File: src/rtl/fft_peak_rx_pkg.sv
// fft_rx_pkg: shared constants and types for the FFT peak receiver.
//   WIDTH_DEF  : default log2 of frame length
//   DATA_W_DEF : default bits per signed I/Q component
//   N_DEF      : default frame length in bins
//   MAG_W_DEF  : default magnitude width (re^2 + im^2 never overflows)
//   peak_state_t : compare-stage FSM states
package fft_rx_pkg;

  localparam int WIDTH_DEF  = 14;
  localparam int DATA_W_DEF = 16;
  localparam int N_DEF      = 1 << WIDTH_DEF;
  localparam int MAG_W_DEF  = 2 * DATA_W_DEF + 1;

  // EMPTY: no frame in progress, ACC: accumulating the running maximum
  typedef enum logic {
    EMPTY = 1'b0,
    ACC   = 1'b1
  } peak_state_t;

endpackage

File: src/rtl/fft_peak_rx_if.sv
// fft_peak_rx_if: AXI-Stream style FFT output beat bus.
//   tdata  : {im, re}, each data_w bits two's complement
//   tvalid : beat valid (master -> slave)
//   tlast  : upstream end-of-frame marker (master -> slave)
//   tready : beat accept (slave -> master); transfer on tvalid & tready
interface fft_peak_rx_if
  import fft_rx_pkg::*;
#(
  parameter int data_w = DATA_W_DEF
) ();

  logic [2*data_w-1:0] tdata;
  logic                tvalid;
  logic                tlast;
  logic                tready;

  modport master (output tdata, output tvalid, output tlast, input tready);
  modport slave  (input tdata, input tvalid, input tlast, output tready);

endinterface

File: src/rtl/fft_peak_rx_mag_sq.sv
// fft_mag_sq: two-stage squared-magnitude pipeline.
//   Stage 1 registers re*re and im*im, stage 2 registers their sum.
//   A sideband vector and valid flag travel alongside the data.
// Ports:
//   i_clk, i_rst    : clock, asynchronous active-high reset
//   i_valid, i_sb   : input beat valid and sideband
//   i_re, i_im      : signed components
//   o_valid, o_sb   : pipelined valid and sideband (2 cycles later)
//   o_mag           : unsigned re^2 + im^2, full precision
module fft_mag_sq
  import fft_rx_pkg::*;
#(
  parameter int data_w = DATA_W_DEF,
  parameter int sb_w   = 1
) (
  input  logic              i_clk,
  input  logic              i_rst,
  input  logic              i_valid,
  input  logic [data_w-1:0] i_re,
  input  logic [data_w-1:0] i_im,
  input  logic [sb_w-1:0]   i_sb,
  output logic              o_valid,
  output logic [2*data_w:0] o_mag,
  output logic [sb_w-1:0]   o_sb
);

  // Sign-extend to product width so the square is computed exactly;
  // the square of a data_w-bit signed value always fits 2*data_w unsigned bits.
  logic signed [2*data_w-1:0] w_re_ext;
  logic signed [2*data_w-1:0] w_im_ext;
  assign w_re_ext = {{data_w{i_re[data_w-1]}}, i_re};
  assign w_im_ext = {{data_w{i_im[data_w-1]}}, i_im};

  logic                r_s1_valid;
  logic [2*data_w-1:0] r_re_sq;
  logic [2*data_w-1:0] r_im_sq;
  logic [sb_w-1:0]     r_s1_sb;
  logic                r_s2_valid;
  logic [2*data_w:0]   r_mag;
  logic [sb_w-1:0]     r_s2_sb;

  always_ff @(posedge i_clk or posedge i_rst) begin
    if (i_rst) begin
      r_s1_valid <= 1'b0;
      r_re_sq    <= '0;
      r_im_sq    <= '0;
      r_s1_sb    <= '0;
      r_s2_valid <= 1'b0;
      r_mag      <= '0;
      r_s2_sb    <= '0;
    end else begin
      r_s1_valid <= i_valid;
      if (i_valid) begin
        r_re_sq <= w_re_ext * w_re_ext;
        r_im_sq <= w_im_ext * w_im_ext;
        r_s1_sb <= i_sb;
      end
      r_s2_valid <= r_s1_valid;
      if (r_s1_valid) begin
        r_mag   <= {1'b0, r_re_sq} + {1'b0, r_im_sq};
        r_s2_sb <= r_s1_sb;
      end
    end
  end

  assign o_valid = r_s2_valid;
  assign o_mag   = r_mag;
  assign o_sb    = r_s2_sb;

endmodule

File: src/rtl/fft_peak_rx.sv
// fft_peak_rx: finds the strongest bin of each FFT frame.
//   Beats are tagged with a bin index, squared-magnitude is pipelined, and a
//   compare stage tracks the per-frame maximum (lowest bin wins ties).
//   A frame closes on bin N-1 or tlast; the result appears 3 cycles after
//   the closing beat is accepted.
// Ports:
//   clk_cntr, rst_cntr : clock, asynchronous active-high reset
//   s_axis             : beat input bus (slave side)
//   hold               : backpressure request, reflected on tready a cycle later
//   peak_valid         : one-cycle result pulse
//   peak_bin, peak_mag : result, held between pulses
//   err_tlast_early    : tlast seen before bin N-1 (with peak_valid)
//   err_tlast_missing  : bin N-1 without tlast (with peak_valid)
//   frame_cnt          : closed-frame counter, wraps
module fft_peak_rx
  import fft_rx_pkg::*;
#(
  parameter int width  = WIDTH_DEF,
  parameter int data_w = DATA_W_DEF
) (
  input  logic               clk_cntr,
  input  logic               rst_cntr,
  fft_peak_rx_if.slave       s_axis,
  input  logic               hold,
  output logic               peak_valid,
  output logic [width-1:0]   peak_bin,
  output logic [2*data_w:0]  peak_mag,
  output logic               err_tlast_early,
  output logic               err_tlast_missing,
  output logic [15:0]        frame_cnt
);

  // sideband layout: {bin, first, close, early, missing}
  localparam int SB_W = width + 4;
  localparam logic [width-1:0] LAST_BIN = '1;

  // ---------------- input / bin-tagging stage ----------------
  logic              r_tready;
  logic [width-1:0]  r_bin;
  logic              r_in_valid;
  logic [data_w-1:0] r_in_re;
  logic [data_w-1:0] r_in_im;
  logic [SB_W-1:0]   r_in_sb;

  logic w_accept;
  logic w_last_bin;
  logic w_close;
  assign w_accept   = s_axis.tvalid & r_tready;
  assign w_last_bin = (r_bin == LAST_BIN);
  assign w_close    = w_last_bin | s_axis.tlast;

  assign s_axis.tready = r_tready;

  always_ff @(posedge clk_cntr or posedge rst_cntr) begin
    if (rst_cntr) begin
      r_tready   <= 1'b0;
      r_bin      <= '0;
      r_in_valid <= 1'b0;
      r_in_re    <= '0;
      r_in_im    <= '0;
      r_in_sb    <= '0;
    end else begin
      r_tready   <= ~hold;
      r_in_valid <= w_accept;
      if (w_accept) begin
        r_in_re <= s_axis.tdata[data_w-1:0];
        r_in_im <= s_axis.tdata[2*data_w-1:data_w];
        r_in_sb <= {r_bin, (r_bin == '0), w_close,
                    s_axis.tlast & ~w_last_bin, w_last_bin & ~s_axis.tlast};
        // closing beat rewinds so a back-to-back frame starts at bin 0
        r_bin   <= w_close ? '0 : r_bin + width'(1);
      end
    end
  end

  // ---------------- magnitude pipeline ----------------
  logic              w_mag_valid;
  logic [2*data_w:0] w_mag;
  logic [SB_W-1:0]   w_mag_sb;

  fft_mag_sq #(
    .data_w (data_w),
    .sb_w   (SB_W)
  ) u_mag_sq (
    .i_clk   (clk_cntr),
    .i_rst   (rst_cntr),
    .i_valid (r_in_valid),
    .i_re    (r_in_re),
    .i_im    (r_in_im),
    .i_sb    (r_in_sb),
    .o_valid (w_mag_valid),
    .o_mag   (w_mag),
    .o_sb    (w_mag_sb)
  );

  logic [width-1:0] w_p_bin;
  logic             w_p_first;
  logic             w_p_close;
  logic             w_p_early;
  logic             w_p_missing;
  assign {w_p_bin, w_p_first, w_p_close, w_p_early, w_p_missing} = w_mag_sb;

  // ---------------- compare stage ----------------
  peak_state_t       r_state;
  logic [width-1:0]  r_acc_bin;
  logic [2*data_w:0] r_acc_mag;
  logic              r_peak_valid;
  logic [width-1:0]  r_peak_bin;
  logic [2*data_w:0] r_peak_mag;
  logic              r_err_early;
  logic              r_err_missing;
  logic [15:0]       r_frame_cnt;

  // First beat of a frame loads unconditionally; later beats must be
  // strictly greater, so ties keep the earlier (lower) bin.
  logic              w_take;
  logic [width-1:0]  w_best_bin;
  logic [2*data_w:0] w_best_mag;
  assign w_take     = (r_state == EMPTY) || w_p_first || (w_mag > r_acc_mag);
  assign w_best_bin = w_take ? w_p_bin : r_acc_bin;
  assign w_best_mag = w_take ? w_mag : r_acc_mag;

  always_ff @(posedge clk_cntr or posedge rst_cntr) begin
    if (rst_cntr) begin
      r_state       <= EMPTY;
      r_acc_bin     <= '0;
      r_acc_mag     <= '0;
      r_peak_valid  <= 1'b0;
      r_peak_bin    <= '0;
      r_peak_mag    <= '0;
      r_err_early   <= 1'b0;
      r_err_missing <= 1'b0;
      r_frame_cnt   <= '0;
    end else begin
      r_peak_valid  <= 1'b0;
      r_err_early   <= 1'b0;
      r_err_missing <= 1'b0;
      if (w_mag_valid) begin
        if (w_p_close) begin
          r_peak_valid  <= 1'b1;
          r_peak_bin    <= w_best_bin;
          r_peak_mag    <= w_best_mag;
          r_err_early   <= w_p_early;
          r_err_missing <= w_p_missing;
          r_frame_cnt   <= r_frame_cnt + 16'd1;
          r_state       <= EMPTY;
        end else begin
          r_acc_bin <= w_best_bin;
          r_acc_mag <= w_best_mag;
          r_state   <= ACC;
        end
      end
    end
  end

  assign peak_valid        = r_peak_valid;
  assign peak_bin          = r_peak_bin;
  assign peak_mag          = r_peak_mag;
  assign err_tlast_early   = r_err_early;
  assign err_tlast_missing = r_err_missing;
  assign frame_cnt         = r_frame_cnt;

endmodule

File: src/flat_wrapper.sv
// flat-port wrapper written by rule: the top's interface ports become plain ports
module fft_peak_rx_flat import fft_rx_pkg::*;
#(
  parameter int width  = WIDTH_DEF,
  parameter int data_w = DATA_W_DEF
)
  (clk_cntr, rst_cntr, hold, peak_valid, peak_bin, peak_mag, err_tlast_early, err_tlast_missing, frame_cnt, s_axis_tdata, s_axis_tvalid, s_axis_tlast, s_axis_tready);
  fft_peak_rx_if #(.data_w(data_w)) s_axis_i ();
  input  logic clk_cntr;
  input  logic rst_cntr;
  input  logic hold;
  output logic peak_valid;
  output logic [width-1:0] peak_bin;
  output logic [2*data_w:0] peak_mag;
  output logic err_tlast_early;
  output logic err_tlast_missing;
  output logic [15:0] frame_cnt;
  input wire logic [$bits(s_axis_i.tdata)-1:0] s_axis_tdata;
  input wire logic [$bits(s_axis_i.tvalid)-1:0] s_axis_tvalid;
  input wire logic [$bits(s_axis_i.tlast)-1:0] s_axis_tlast;
  output wire logic [$bits(s_axis_i.tready)-1:0] s_axis_tready;
  assign s_axis_i.tdata = s_axis_tdata;
  assign s_axis_i.tvalid = s_axis_tvalid;
  assign s_axis_i.tlast = s_axis_tlast;
  assign s_axis_tready = s_axis_i.tready;
  fft_peak_rx #(.width(width), .data_w(data_w)) u_core (.clk_cntr(clk_cntr), .rst_cntr(rst_cntr), .s_axis(s_axis_i), .hold(hold), .peak_valid(peak_valid), .peak_bin(peak_bin), .peak_mag(peak_mag), .err_tlast_early(err_tlast_early), .err_tlast_missing(err_tlast_missing), .frame_cnt(frame_cnt));
endmodule
File: config.mk
export PLATFORM = ihp-sg13g2
export DESIGN_NAME = fft_peak_rx_flat
export DESIGN_NICKNAME = d
export VERILOG_FILES = /design/src/rtl/fft_peak_rx_pkg.sv /design/src/rtl/fft_peak_rx_if.sv /design/src/rtl/fft_peak_rx_mag_sq.sv /design/src/rtl/fft_peak_rx.sv /design/src/flat_wrapper.sv
export SDC_FILE = /design/constraint.sdc
export NUM_CORES = 2
export LEC_CHECK = 0
export BUFFER_PORTS_ARGS = -buffer_cell sg13g2_buf_2
export CORE_MARGIN = 18
export CORE_UTILIZATION = 40
export CTS_CLUSTER_DIAMETER = 150
export DETAILED_ROUTE_END_ITERATION = 16
export GPL_ROUTABILITY_DRIVEN = 0
export HOLD_SLACK_MARGIN = 0.08
export PLACE_DENSITY = 0.58
export SLEW_MARGIN = 20
export SYNTH_ARGS = -nofsm -noshare
export SYNTH_HDL_FRONTEND = slang
export SYNTH_SLANG_ARGS = --single-unit
File: constraint.sdc
create_clock -name clk_cntr -period 8.3 [get_ports clk_cntr]
set_clock_uncertainty 0.05 [all_clocks]
set_input_delay 0.415 -clock clk_cntr [delete_from_list [all_inputs] [get_ports clk_cntr]]
set_output_delay 0.415 -clock clk_cntr [all_outputs]
set_load 0.01 [all_outputs]
* Word level (Yosys, flattened, before mapping) *
Index checks and enable logic that the tools add are counted.

storage, ports and cells
  bits in registers = 315
  latch bits = 0
  memory bits (writable) = 0
  bits in read-only memories = 0
  input bits = 37
  output and inout bits = 67
  word-level logic and storage cells = 53
  memories = 0

cells by class
  add/subtract/negate cells = 3
  multiply operators = 2
  div/mod/pow operators = 0
  order comparisons = 1
  equal/unequal tests = 1
  shift-type cells = 0
  muxes and demuxes = 10
  bitwise logic cells = 9
  reductions and logical operators = 5

operators by type and width
  kind                                                              count
  16-bit by 16-bit multiplier with 32-bit output                    2
  32-bit by 32-bit adder with 33-bit output                         1
  33-bit > comparator                                               1
  33-bit 2-to-1 mux                                                 1
  14-bit 2-to-1 mux                                                 2
  16-bit by 1-bit adder with 16-bit output (second input constant)  1
  14-bit by 1-bit adder with 14-bit output (second input constant)  1
  14-bit == test (second input constant)                            1
  14-bit logical NOT                                                1
  1-bit 2-to-1 mux                                                  7
  1-bit inverter                                                    5
  2-bit AND reduction                                               2
  1-bit AND                                                         3
  1-bit logical OR                                                  2
  1-bit OR                                                          1

* Depth between registers and ports, before layout *
  depth in word-level cells = 4
  gate-level depth with buffers = 33
  depth with buffers taken out = 23

* Cells and area by module *
Synthesis repeated with hierarchy kept, for this count alone.

second synthesis, totals
  cell total of the unflattened synthesis = 5550
  area, all modules = 68855.6 µm²

by module, submodules not included
  module       instances  cells each  area an instance (µm²)  sequential area each (µm²)
  fft_mag_sq   1          4747        53237.4                 6417.5
  fft_peak_rx  1          803         15618.2                 8818.0

* Least setup slack after synthesis *
No wires, ideal clock.

  path kind = register to register
  start = reg u_core.r_in_im[14]
  end = reg u_core.u_mag_sq.r_im_sq[29]
  library setup time = 0.122 ns
  data arrival time = 3.509 ns
  data required time = 8.128 ns
  slack = 4.619 ns
  cell stages (with the launch flop) = 27
  path buffers = 4
  clock period less this slack = 3.681 ns
  cell sequence = dfrbpq_1 buf_2 buf_8 nand2_2 xor2_1 xnor2_1 mux2_1 a221oi_1 xnor2_1 xnor2_1 xor2_1 buf_2 and4_1 nor4_1 xnor2_1 mux2_1 o21ai_1 nand4_1 o21ai_1 a21oi_2 o21ai_1 buf_4 a221oi_1 nor4_2 o21ai_1 xnor2_1 mux2_1

between the ends
  longest elaborated chain between the ends = 1

ends and longest elaborated chain
  what                                            RTL line                  RTL
  start, declared                                 fft_peak_rx.sv:42         logic [data_w-1:0] r_in_im;
  start signal, assigned                          fft_peak_rx.sv:67         r_in_im <= s_axis.tdata[2*data_w-1:data_w];
  16-bit by 16-bit multiplier with 32-bit output  fft_peak_rx_mag_sq.sv:55  r_im_sq <= w_im_ext * w_im_ext;
  end signal, assigned                            fft_peak_rx_mag_sq.sv:55
  end, declared                                   fft_peak_rx_mag_sq.sv:36  logic [2*data_w-1:0] r_im_sq;

Every way passes these cells.
A chain may end at the register's enable or synchronous reset.

* Worst setup path in the final report *
  start = reg u_core.r_in_im[2]
  end = reg u_core.u_mag_sq.r_im_sq[29]

The elaborated chain is that of the path after synthesis.

==> results.json <==
{
  "cpMostUsedCell": "o21ai_1",
  "max-clock-path-buffers": 3,
  "antenna_found_initial": 0,
  "required_ns": 8.41,
  "avgViaCountPerCell": 6.585,
  "cts_max_level": 3,
  "diodes": 0,
  "cpMaxStageDelayCell": "a221oi_1",
  "routed_wl_um": 156800,
  "firstDrtPassIters": 5,
  "grt_max_degree": 9,
  "synth-main-ff-cell": "dfrbpq_1",
  "maxCapViolCount": 0,
  "worst_pin_slew_ns": 0.6879,
  "dp_hpwl_um": 128200,
  "synth-seq-area-share_pct": 21.07,
  "hold_class": "reg2reg",
  "drive_gt1_share_pct": 3.238,
  "syn_nets": 5826,
  "initial_utilization_pct": 40.21,
  "synthesis.area_um2": 72310,
  "overflow": 0,
  "port_buffers": 103,
  "yosys_warnings": 1,
  "cts_tree": "built",
  "drt_drc_violations_left": 0,
  "ant_nets": 0,
  "rsz0062_at_grt": "no",
  "synth_cells": 5789,
  "nNetsFinal": 5709,
  "path_max_fanout": 8,
  "synth_area_leader_cell": "dfrbpq_1",
  "syn_avg_cell_area_um2": 12.49,
  "clock_latency_ns": 0.31,
  "multi_input_area_um2": 49750,
  "synthXorXnorAreaFrac_pct": 18.55,
  "dieArea_um2": 212700,
  "hold_viol_final": 0,
  "grt_use_total_pct": 9.189,
  "numCtsBuffers": 51,
  "final_cell_mix": "xnor2_1, nand2_1, o21ai_1",
  "criticalPathCategory": "reg2reg",
  "synth-seq-cells": 311,
  "startpoint": "u_core.r_in_im[2]$_DFFE_PP0P_",
  "timing.rr.end": "u_core.u_mag_sq.r_im_sq[29]$_DFFE_PP0P_",
  "fmax_ghz": 0.2002,
  "netlist.area_leader.share_pct": 21.07,
  "dp_slack_ns": 3.346,
  "rows": 112,
  "wl_per_cell_um": 27.59,
  "status": "completed",
  "vias": 37420,
  "die-height_um": 461.2,
  "grt_pass1_vias": 36270,
  "root_buffer": "buf_16",
  "worstRegToRegCells": 27,
  "clk_pin_slew_worst_paths_ns": 0.02,
  "fin_tns_setup_ns": 0,
  "grt_pass1_wl_um": 241400,
  "yosysUniqueCellTypes": 37,
  "critPathArrivalTime_ns": 5.11,
  "taps": 0,
  "min_period_ns": 4.995,
  "wl_metal4_um": 6302,
  "final_common_cell": "xnor2_1",
  "synth-compound-area-share_pct": 18.30,
  "slowest_delay_ns": 0.38,
  "wl_metal3_um": 72250,
  "synth_comb_area_leader": "simple AND/OR/NAND/NOR gates",
  "final_util_pct": 40.53,
  "coreArea_um2": 179800,
  "netlist_top_cells_area": "dfrbpq_1, xnor2_1, mux2_1",
  "postCtsResizedCells": 0,
  "metal2_length_um": 78110,
  "setup_slack_ns": 3.305,
  "startpoint_type": "flop",
  "slew_viol_final": 0,
  "drt_iter0_drc": 2049,
  "endpoint_kind": "flop",
  "period_share_pct": 60.18,
  "synth_simple_gate_area_share_pct": 23.01,
  "worstHoldStart": "u_core.u_mag_sq.o_sb[0]$_DFFE_PP0P_",
  "timing.rr.start": "u_core.r_in_im[2]$_DFFE_PP0P_",
  "ioPinCount": 104,
  "slew_headroom_pct": 72.56,
  "drv_fanout": 0,
  "area_growth_pct": 0.8079,
  "min_delay_path_depth": 1,
  "die_w_um": 461.2,
  "r2r_slack_ns": 3.30,
  "ff_latch_area_um2": 15240,
  "synth.area.mux_share_pct": 8.941,
  "cts_sinks": 311,
  "setup_viol": 0,
  "fillCellCount": 11550,
  "hold-path-endpoint": "u_core.err_tlast_missing$_DFF_PP0_"
}
final cells by class:
| class | count | share of cell area [%] |
|---|---|---|
| Clock buffer | 63 | 3.831 |
| Inverter | 193 | 1.454 |
| Multi-Input combinational cell | 4583 | 68.25 |
| Sequential cell | 311 | 20.90 |
| Timing Repair Buffer | 532 | 5.566 |
worst max-delay path, delay by kind of cell (launching register included):
kind            cells  cell delay, ns
flops               1            0.24
compound gates     17            2.85
buf+inv             4            0.80
mux                 2            0.38
simple gates        2            0.32
xor+xnor            2            0.21
worst max-delay path by stage:
stage | endpoint | slack [ns] | depth (start not counted)
after floorplan | u_core.err_tlast_early$_DFF_PP0_ | 2.38 | 1
after global placement | u_core.u_mag_sq.r_im_sq[29]$_DFFE_PP0P_ | 3.45 | 24
after detailed placement | u_core.u_mag_sq.r_im_sq[29]$_DFFE_PP0P_ | 3.35 | 25
after CTS | u_core.u_mag_sq.r_im_sq[29]$_DFFE_PP0P_ | 3.32 | 25
after global routing | u_core.u_mag_sq.r_im_sq[29]$_DFFE_PP0P_ | 2.71 | 25
final | u_core.u_mag_sq.r_im_sq[29]$_DFFE_PP0P_ | 3.30 | 27
per-stage QoR:
stage	instances	hold slack, ns	area [µm²]
after global routing	5682	0.1664	72900
after CTS	5681	0.09140	72880
after detailed placement	5618	0.2169	70090
final	5682	0.2203	72900
after global placement	5618	0.2158	70090
after floorplan	5789	0.1411	72310
layer usage:
layer   up-vias  share of wire [%]  global-route usage, %
Metal5        -              0.066                      0
Metal2    17260                 50                  21.62
Metal1    19250                  -                      -
Metal4       10                4.0                 0.2698
Metal3      896                 46                  15.45
synth_stat cells (127+ instances only):
cell and instances:
nor2_1 473, xor2_1 288, o21ai_1 564, nand2b_1 141
dfrbpq_1 311, a21oi_1 382, mux2_1 351, xnor2_1 636
a22oi_1 149, inv_1 188, buf_1 488, nand2_1 611
a21o_1 137, buf_2 127
state kept, by name, indices dropped and copies added (netlist names), 16 cells and up:
| register | flops |
|---|---|
| u_core.peak_mag | 33 |
| u_core.r_acc_mag | 33 |
| u_core.u_mag_sq.o_mag | 33 |
| u_core.u_mag_sq.r_im_sq | 30 |
| u_core.u_mag_sq.r_re_sq | 30 |
| u_core.r_in_sb | 18 |
| u_core.u_mag_sq.o_sb | 18 |
| u_core.u_mag_sq.r_s1_sb | 18 |
| u_core.frame_cnt | 16 |
| u_core.r_in_im | 16 |
| u_core.r_in_re | 16 |
logic make-up after synthesis:
kind of cell	count (synthesis)
AND/OR/NAND/NOR	1984
AO/OA/AOI/OAI	1321
XOR/XNOR	924
buffers and inverters	895
multiplexers	354
flip-flops	311
what timing repair did:
action,4_1_cts,5_1_grt
endpoints found under the setup margin,0,0
hold buffers,0,1
endpoints found under the hold margin,0,1
setup buffers,0,0
Power is left out: the tool's default activity adds up to more than one toggle a clock period on the data nets, which glitch-free logic cannot reach.
